**config.mk**
```make
export PLATFORM = ihp-sg13g2
export DESIGN_NAME = fir_mac_engine
export DESIGN_NICKNAME = d
export VERILOG_FILES = /design/src/rtl/fir_pkg.sv /design/src/rtl/fir_delay_line.sv /design/src/rtl/fir_mac_engine.sv
export SDC_FILE = /design/constraint.sdc
export NUM_CORES = 2
export LEC_CHECK = 0
export ABC_AREA = 1
export ABC_CLOCK_PERIOD_IN_PS = 4000
export BUFFER_PORTS_ARGS = -buffer_cell sg13g2_buf_4
export CAP_MARGIN = 20
export CORE_ASPECT_RATIO = 0.75
export CORE_MARGIN = 20
export CORE_UTILIZATION = 45
export DETAILED_ROUTE_END_ITERATION = 6
export PLACE_DENSITY = 0.69
export SYNTH_ARGS = -nofsm -noshare
export SYNTH_HDL_FRONTEND = slang
export SYNTH_HIERARCHICAL = 1
export SYNTH_SLANG_ARGS = --single-unit
```
**constraint.sdc**
```tcl
create_clock -name clk -period 4 [get_ports clk]
set_input_delay 0.2 -clock clk [delete_from_list [all_inputs] [get_ports clk]]
set_output_delay 0.2 -clock clk [all_outputs]
set_load 0.01 [all_outputs]
```
**src/rtl/fir_pkg.sv**
```systemverilog
// Shared definitions for the FIR MAC engine.
//   fir_state_e : sequencing states (idle / multiply-accumulate / output)
//   clog2       : ceiling log2 for index widths
//   round_shr   : round-half-up arithmetic right shift on a widened accumulator
//   sat_clip    : clamp a rounded value into a signed OUT_W range, flagging saturation
package fir_pkg;

    typedef enum logic [1:0] {
        StIdle,
        StMac,
        StOut
    } fir_state_e;

    // Container width for the output-stage helpers; accumulators up to 64 bits are supported.
    localparam int unsigned MAX_W = 64;

    function automatic int unsigned clog2(input int unsigned n);
        int unsigned r;
        r = 0;
        while ((64'd1 << r) < 64'(n)) begin
            r++;
        end
        return r;
    endfunction

    // One extra bit of headroom so the rounding add can never wrap.
    function automatic logic signed [MAX_W:0] round_shr(input logic signed [MAX_W-1:0] acc,
                                                        input int unsigned sh);
        logic signed [MAX_W:0] wide;
        logic signed [MAX_W:0] half;
        wide = {acc[MAX_W-1], acc};
        if (sh == 0) begin
            return wide;
        end
        half = {{MAX_W{1'b0}}, 1'b1};
        half = half <<< (sh - 1);
        wide = wide + half;
        return wide >>> sh;
    endfunction

    function automatic logic signed [MAX_W:0] sat_clip(input logic signed [MAX_W:0] r,
                                                       input int unsigned out_w,
                                                       output logic sat);
        logic signed [MAX_W:0] one;
        logic signed [MAX_W:0] hi;
        logic signed [MAX_W:0] lo;
        logic signed [MAX_W:0] res;
        one = {{MAX_W{1'b0}}, 1'b1};
        hi  = (one <<< (out_w - 1)) - one;
        lo  = ~hi;
        sat = 1'b0;
        res = r;
        if (r > hi) begin
            res = hi;
            sat = 1'b1;
        end else if (r < lo) begin
            res = lo;
            sat = 1'b1;
        end
        return res;
    endfunction

endpackage

```
**src/rtl/fir_delay_line.sv**
```systemverilog
// TAPS-deep sample shift register with an indexed read port.
//   clk, rst : clock, asynchronous active-high reset (clears all taps)
//   load     : shift din into tap 0, every tap moves one place older, oldest dropped
//   din      : incoming sample
//   rd_idx   : tap to read (0 = newest)
//   rd_data  : selected tap contents
module fir_delay_line #(
    parameter int unsigned DATA_W = 16,
    parameter int unsigned TAPS   = 8,
    parameter int unsigned IDX_W  = 3
) (
    input  logic              clk,
    input  logic              rst,
    input  logic              load,
    input  logic [DATA_W-1:0] din,
    input  logic [IDX_W-1:0]  rd_idx,
    output logic [DATA_W-1:0] rd_data
);

    logic [DATA_W-1:0] tap_q [TAPS];

    always_ff @(posedge clk or posedge rst) begin
        if (rst) begin
            for (int k = 0; k < int'(TAPS); k++) begin
                tap_q[k] <= '0;
            end
        end else if (load) begin
            tap_q[0] <= din;
            for (int k = 1; k < int'(TAPS); k++) begin
                tap_q[k] <= tap_q[k-1];
            end
        end
    end

    assign rd_data = tap_q[rd_idx];

endmodule

```
**src/rtl/fir_mac_engine.sv**
```systemverilog
// Sequential FIR filter: one shared multiply-accumulate walks the delay line, then the
// accumulator is rounded, shifted and saturated into the output sample.
//   clk, rst   : clock, asynchronous active-high reset
//   x_valid    : sample offered; taken when x_ready is high
//   x_data     : input sample (signed)
//   x_ready    : high only while idle
//   coef_we    : coefficient write strobe, honoured only while idle
//   coef_addr  : coefficient index (0 pairs with the newest sample)
//   coef_data  : coefficient value (signed)
//   shift      : arithmetic right shift applied to the accumulator at output time
//   y_valid    : one-cycle pulse marking a fresh y_data
//   y_data     : filtered sample, held until the next y_valid
//   y_sat      : saturation flag for the current y_data
//   busy       : a MAC sequence is in progress
module fir_mac_engine
    import fir_pkg::*;
#(
    parameter int unsigned DATA_W = 16,
    parameter int unsigned COEF_W = 16,
    parameter int unsigned TAPS   = 8,
    parameter int unsigned ACC_W  = 40,
    parameter int unsigned OUT_W  = 16,
    parameter int unsigned SH_W   = 6,
    localparam int unsigned IDX_W = clog2(TAPS)
) (
    input  logic              clk,
    input  logic              rst,
    input  logic              x_valid,
    input  logic [DATA_W-1:0] x_data,
    output logic              x_ready,
    input  logic              coef_we,
    input  logic [IDX_W-1:0]  coef_addr,
    input  logic [COEF_W-1:0] coef_data,
    input  logic [SH_W-1:0]   shift,
    output logic              y_valid,
    output logic [OUT_W-1:0]  y_data,
    output logic              y_sat,
    output logic              busy
);

    fir_state_e state_q, state_d;

    logic [IDX_W-1:0]        idx_q, idx_d;
    logic signed [ACC_W-1:0] acc_q, acc_d;
    logic [COEF_W-1:0]       coef_q [TAPS];
    logic [OUT_W-1:0]        y_hold_q;
    logic                    y_sat_hold_q;

    logic                    accept;
    logic                    last_tap;
    logic [DATA_W-1:0]       tap_rd;
    logic signed [DATA_W+COEF_W-1:0] prod;

    logic signed [MAX_W-1:0] acc_ext;
    logic signed [MAX_W:0]   rounded;
    int unsigned             sh_eff;
    logic [OUT_W-1:0]        y_new;
    logic                    sat_new;

    assign accept   = (state_q == StIdle) && x_valid;
    assign last_tap = (idx_q == IDX_W'(TAPS - 1));
    assign prod     = $signed(tap_rd) * $signed(coef_q[idx_q]);

    fir_delay_line #(
        .DATA_W (DATA_W),
        .TAPS   (TAPS),
        .IDX_W  (IDX_W)
    ) u_delay_line (
        .clk     (clk),
        .rst     (rst),
        .load    (accept),
        .din     (x_data),
        .rd_idx  (idx_q),
        .rd_data (tap_rd)
    );

    // ---------------- FSM: state register ----------------
    always_ff @(posedge clk or posedge rst) begin
        if (rst) begin
            state_q <= StIdle;
        end else begin
            state_q <= state_d;
        end
    end

    // ---------------- FSM: next state ----------------
    always_comb begin
        state_d = state_q;
        unique case (state_q)
            StIdle:  if (x_valid) state_d = StMac;
            StMac:   if (last_tap) state_d = StOut;
            StOut:   state_d = StIdle;
            default: state_d = StIdle;
        endcase
    end

    // ---------------- FSM: outputs ----------------
    always_comb begin
        x_ready = (state_q == StIdle);
        busy    = (state_q != StIdle);
        y_valid = (state_q == StOut);
        // Fresh result is driven straight from the accumulator during OUT, then held.
        y_data  = y_valid ? y_new : y_hold_q;
        y_sat   = y_valid ? sat_new : y_sat_hold_q;
    end

    // ---------------- MAC datapath ----------------
    always_comb begin
        acc_d = acc_q;
        idx_d = idx_q;
        unique case (state_q)
            StIdle: begin
                if (accept) begin
                    acc_d = '0;
                    idx_d = '0;
                end
            end
            StMac: begin
                acc_d = acc_q + ACC_W'(prod);
                idx_d = last_tap ? '0 : idx_q + IDX_W'(1);
            end
            default: ;
        endcase
    end

    always_ff @(posedge clk or posedge rst) begin
        if (rst) begin
            acc_q <= '0;
            idx_q <= '0;
        end else begin
            acc_q <= acc_d;
            idx_q <= idx_d;
        end
    end

    // Writes land only in IDLE so the bank is frozen for a whole sequence; a write on the
    // accept edge is visible to that sequence because tap 0 is read one cycle later.
    always_ff @(posedge clk or posedge rst) begin
        if (rst) begin
            for (int k = 0; k < int'(TAPS); k++) begin
                coef_q[k] <= '0;
            end
        end else if (state_q == StIdle && coef_we && 32'(coef_addr) < TAPS) begin
            coef_q[coef_addr] <= coef_data;
        end
    end

    // ---------------- Output stage ----------------
    always_comb begin
        acc_ext = MAX_W'(acc_q);
        sh_eff  = (32'(shift) >= ACC_W) ? ACC_W - 1 : 32'(shift);
        rounded = round_shr(acc_ext, sh_eff);
        sat_new = 1'b0;
        y_new   = OUT_W'(sat_clip(rounded, OUT_W, sat_new));
    end

    always_ff @(posedge clk or posedge rst) begin
        if (rst) begin
            y_hold_q     <= '0;
            y_sat_hold_q <= 1'b0;
        end else if (state_q == StOut) begin
            y_hold_q     <= y_new;
            y_sat_hold_q <= sat_new;
        end
    end

endmodule

```
# ---- Word-level counts from Yosys, hierarchy flattened
# Index checks and enable logic that the tools add are counted.
dict set report classes {
  n_addsub 4
  n_mul 1
  div_mod_pow 0
  magnitude_cmp 6
  n_eq_ne 6
  n_shift 2
  muxes 27
  bitwise 2
  reduce_logical 9
}
# operator count
set ops {}
lappend ops {{$mux W65} 2}
lappend ops {{$bwmux W128} 1}
lappend ops {{$mux W16} 8}
lappend ops {{$bmux W16 S3} 2}
lappend ops {{$pmux W40 S2} 1}
lappend ops {{$add A40 B65 Y65} 1}
lappend ops {{$gt A65 B16 Y1 const B} 1}
lappend ops {{$lt A65 B16 Y1 const B} 1}
lappend ops {{$sshl A2 B32 Y65 const A} 1}
lappend ops {{$sshr A65 B6 Y65} 1}
lappend ops {{$demux W16 S3} 1}
lappend ops {{$add A40 B32 Y40} 1}
lappend ops {{$mux W40} 1}
lappend ops {{$logic_not A32 Y1} 1}
lappend ops {{$mul A16 B16 Y32} 1}
lappend ops {{$ge A4 B4 Y1 const B} 2}
lappend ops {{$not A3 Y4} 2}
lappend ops {{$sub A6 B1 Y7 const B} 1}
lappend ops {{$ge A6 B6 Y1 const B} 1}
lappend ops {{$mux W3} 2}
lappend ops {{$mux W6} 1}
lappend ops {{$pmux W3 S2} 1}
lappend ops {{$lt A4 B1 Y1 const B} 1}
lappend ops {{$mux W1} 4}
lappend ops {{12 further kinds} 18}
dict set report word_totals {
  reg_bits 318
  latch_bits 0
  ramBits 0
  romBits 0
  inputBits 45
  output_inout_bits 20
  word_cells 78
  mem_count 0
}

# ---- Logic depth before layout (Yosys ltp)
dict set report logic_depth {
  ltp_word 11
  ltp_mapped 68
}

# ---- Modules after synthesis
# Netlist, hierarchy kept.
# module n_inst cells_per_inst area_each_um2 seq_area_each_um2
set by_module_without_submodules {}
lappend by_module_without_submodules {fir_mac_engine 1 4518 52203.5 9307.9}
lappend by_module_without_submodules {fir_delay_line 1 841 12096.6 6270.6}

# ---- Least setup slack after synthesis
# No wires, ideal clock.
dict set report synth_timing {
  path_type {flip-flop to flip-flop}
  start {register idx_q[2]}
  end {register acc_q[39]}
  setup_time_ns 0.119
  arrival_ns 4.279
  required_time_ns 3.881
  slack_ns -0.398
  stages_incl_launch_ff 55
  cell_sequence {dfrbpq_1 buf_16 inv_8 buf_16 buf_16 nand2_2 nand3_1 nand2_1 nand2_1 nand2_1 buf_2 inv_1 buf_1 nor2_2 xnor2_1 xnor2_1 xnor2_1 xor2_1 [19 not listed] nand2_2 nand3_1 nand2_2 nand3_1 nand2_2 nand2_1 nand2_2 nand2_2 nand2_2 nand2_2 nand2_2 nand3_1 nand2_2 nand3_1 nand2_1 nand2_1 nand3_1 nand2_1}
}
dict set report synth_via {
  elab_chain_len 7
  word_cells_on_any_way 10
  classes_between {add/sub: 1; mul: 1; mux: 7; bitwise: 1}
}
# element line_no
set synth_lines {}
lappend synth_lines {{start: declaration} fir_mac_engine.sv:43} ;# logic [IDX_W-1:0] idx_q, idx_d;
lappend synth_lines {{start signal: assignment} fir_mac_engine.sv:132} ;# idx_q <= idx_d;
lappend synth_lines {{$not A3 Y4 (implied by the code)} fir_delay_line.sv:35} ;# assign rd_data = tap_q[rd_idx];
lappend synth_lines {{$bmux W16 S3} fir_delay_line.sv:35}
lappend synth_lines {{$mux W16 (implied by the code) (2 in a row)} fir_delay_line.sv:35}
lappend synth_lines {{net tap_rd[6]} fir_mac_engine.sv:51} ;# logic [DATA_W-1:0] tap_rd;
lappend synth_lines {{$mul A16 B16 Y32} fir_mac_engine.sv:62} ;# assign prod = $signed(tap_rd) * $signed(coef_q[idx_q]);
lappend synth_lines {{$add A40 B32 Y40} fir_mac_engine.sv:119} ;# acc_d = acc_q + ACC_W'(prod);
lappend synth_lines {{$pmux W40 S2} fir_mac_engine.sv:111} ;# unique case (state_q)
lappend synth_lines {{end signal: assignment} fir_mac_engine.sv:128} ;# acc_q <= '0;
lappend synth_lines {{end signal: assignment} fir_mac_engine.sv:131} ;# acc_q <= acc_d;
lappend synth_lines {{end: declaration} fir_mac_engine.sv:44} ;# logic signed [ACC_W-1:0] acc_q, acc_d;
# The timed path passes the listed nets, and every way through them passes these cells. The select of a mux whose other input is x is not followed.
# A chain may end at the register's enable or synchronous reset.

# ---- Final worst setup path
dict set report layout_timing {
  start {input shift[4]}
  end {output y_data[14]}
}
dict set report layout_via {
  elab_chain_len 11
  word_cells_on_any_way 14
  classes_between {add/sub: 2; order compare: 3; shift: 2; mux: 6; reduce/logical: 1}
}
# element line_no
set layout_lines {}
lappend layout_lines {{start: declaration} fir_mac_engine.sv:34} ;# input logic [SH_W-1:0] shift,
lappend layout_lines {{$ge A6 B6 Y1} fir_mac_engine.sv:151} ;# sh_eff = (32'(shift) >= ACC_W) ? ACC_W - 1 : 32'(shift);
lappend layout_lines {{$mux W6 (*)} fir_mac_engine.sv:151}
lappend layout_lines {{$sub A6 B1 Y7} fir_pkg.sv:36} ;# half = half <<< (sh - 1);
lappend layout_lines {{$sshl A2 B32 Y65} fir_pkg.sv:36}
lappend layout_lines {{$add A40 B65 Y65} fir_pkg.sv:37} ;# wide = wide + half;
lappend layout_lines {{$sshr A65 B6 Y65} fir_pkg.sv:38} ;# return wide >>> sh;
lappend layout_lines {{$mux W65 (*)} fir_pkg.sv:35} ;# half = {{MAX_W{1'b0}}, 1'b1};
lappend layout_lines {{$lt A65 B16 Y1} fir_pkg.sv:56} ;# end else if (r < lo) begin
lappend layout_lines {{$mux W16} fir_pkg.sv:56}
lappend layout_lines {{$mux W16 (*)} fir_pkg.sv:53} ;# if (r > hi) begin
lappend layout_lines {{$mux W16 (*)} --}
lappend layout_lines {{end: declaration} fir_mac_engine.sv:36} ;# output logic [OUT_W-1:0] y_data,
# Mark *: on every way between the ends. The rest lies on a longest branch, timed or not.

==> flow_summary.ini <==
[sta]
worstMarginPinSlew_ps = 840
finalWorstSetupSlack_ps = -1180
setup_violations = 55
hold_viol = 0
fmax_mhz = 193
slew_headroom_pct = 66.5
period_minus_slack_ps = 5180
drv_fanout = 0
post-route-period-util_pct = 129
clock_skew_ps = 24.1
rsz0062_at_grt = yes
fin_setup_tns_ps = -41850
slew_violations = 0

[clock_network]
cts_tree = done
hold_buffers = 0
h-tree-depth = 3
cts-root-buf = buf_16
clock_latency_ps = 300
numCtsBuffers = 49
clock_sinks = 318
clk_path_buf_depth = 3
clk_pin_slew_ps = 20

[yosys]
synth_fp_nets = 5404
ys.flop_type = dfrbpq_1
synth.largest_area_cell = dfrbpq_1
synth.top_cell.area_share_pct = 24.2
ys_seq_area_share_pct = 24.2
synth_area_per_cell_sq_um = 12.0
synth_area_sq_um = 64300
ys_ff_latch = 318
yosys_warnings = 4
ys_types = 41
synthTopCellsByArea = dfrbpq_1 (24%), nand2_1 (12%), xnor2_1 (8.0%)
synthCells = 5359

[floorplanning]
ios = 65
rows = 85
fp.dieW_um = 476
initial_core_util_pct = 45.9
tap_cells = 0
core-area_sq_um = 140000
die_height_um = 367
die_area_sq_um = 175000

[global_route]
overflow = 0
antenna_found_initial = 0
grt_pass1_wl_um = 253000
grt_pass1_vias = 40648
grt_max_degree = 9
track_usage_pct = 11.5

[routing]
vias_per_cell = 5.43
wl_um = 162000
wl_per_cell_um = 21.0
ant_nets = 0
dr_total_vias = 41905
dr.first_iter.drc_count = 2249
drt_pass1_iterations = 5
drc_errors = 0

[run_status]
failed_checks = negative setup slack
status = complete, but fails checks

[finish]
instances_no_fill = 7715
layout.cells.most_common = buf_1
area_growth_pct = 32.2
diodes = 0
drive_gt1_share_pct = 13.6
nets = 7761
mostFrequentLayoutCells = buf_1 (2248), nand2_1 (915), nor2_1 (469), inv_1 (465), o21ai_1 (433)

[setup_path]
path_delay_family = simple AND/OR/NAND/NOR gates
r2r_cells = 57
critPathMaxFanout = 2
cp_data_required_time_ps = 3800
critPathArrivalTime_ps = 4980
cp-start-kind = primary input
path_depth = 59
worstSetupPathType = in -> out
slowest_stage = a221oi_1
slowest_delay_ps = 200
path_buf_inv = 21
crit_path_end_kind = primary output

[worst_hold_path]
hold_class = in -> reg
min_path_cells = 3

[place]
gp_congestion = 0.504
port_buffers = 64
dp_hpwl_um = 123000
placed_cells = 7156

[flow_run]
drv_cap = 0
## logic make-up after synthesis
family	count (synthesis)	synth area share, %
AO/OA/AOI/OAI	904	13.6
buffers and inverters	808	12.7
XOR/XNOR	669	15.1
flip-flops	318	24.2
AND/OR/NAND/NOR	2655	34.2
multiplexers	5	0.144
## sequential cells by signal, indices dropped and copies added (netlist names)
name and flops:
u_delay_line/tap_q 128, y_sat_hold_q 1, acc_q 40, state_q 2
idx_q 3, coef_q 128, y_hold_q 16
## stage by stage
stage / hold WS, ps / setup slack, ps / utilization (%) / cell area (sq um)
4_1_cts: 10.1 / -792 / 59.0 / 82700
6_report: 85.7 / -1180 / 60.6 / 85000
2_1_floorplan: 263 / -334 / - / 64500
3_3_place_gp: 275 / -741 / 54.7 / 76600
3_5_place_dp: 284 / -1510 / 54.7 / 76600
5_1_grt: 15.9 / -1500 / 60.6 / 85000
## worst paths after layout
| path | slack (ps) | startpoint | endpoint |
|---|---|---|---|
| setup reg to reg | -1090 | idx_q[2] | acc_q[39] |
| max in group asynchronous | 2630 | rst | u_delay_line/tap_q[103] |
| hold reg to reg | 290 | u_delay_line/tap_q[8] | u_delay_line/tap_q[8] |
| min in group asynchronous | 320 | rst | u_delay_line/tap_q[79] |
| setup / recovery | -1180 | shift[4] | y_data[14] |
| hold / removal | 90 | x_data[6] | u_delay_line/tap_q[118] |
## worst reg2reg max path: cells and delay by family (launching register included)
kind	cells	stage delay, ps
AO/OA/AOI/OAI	2	150
AND/OR/NAND/NOR	34	2180
buffers and inverters	12	1040
flip-flops	1	190
XOR/XNOR	9	1430
## synth_stat cells, drive strengths merged (86+ instances only)
cell / instances
a21o: 86
a21oi: 357
and2: 108
buf: 270
dfrbpq: 318
inv: 537
nand2: 1203
nand2b: 206
nand3: 291
nor2: 611
nor2b: 157
o21ai: 433
xnor2: 356
xor2: 313
## layout make-up
class                           instances  area [sq um]
Clock buffer                           49          2220
Fill cell                            7609         55200
Clock inverter                          1          7.26
Timing Repair Buffer                 2577         22200
Sequential cell                       318         15600
Multi-Input combinational cell       4233         41800
Inverter                              537          3220
## layer usage
metal	track usage, %	vias up	routed length (um)
Metal5	0.0345	-	305
Metal4	0.650	45	9550
Metal3	19.5	1582	73400
Metal2	26.6	18502	78800
Metal1	-	21776	-
## repair_timing
item / 4_1_cts / 5_1_grt
endpoints found under the setup margin: 60 / 59
pin swaps: 171 / 312
gates resized for setup: 135 / 293
setup buffers: 438 / 158
Power is left out: the tool's default activity adds up to more than one toggle a clock period on the data nets, which glitch-free logic cannot reach.
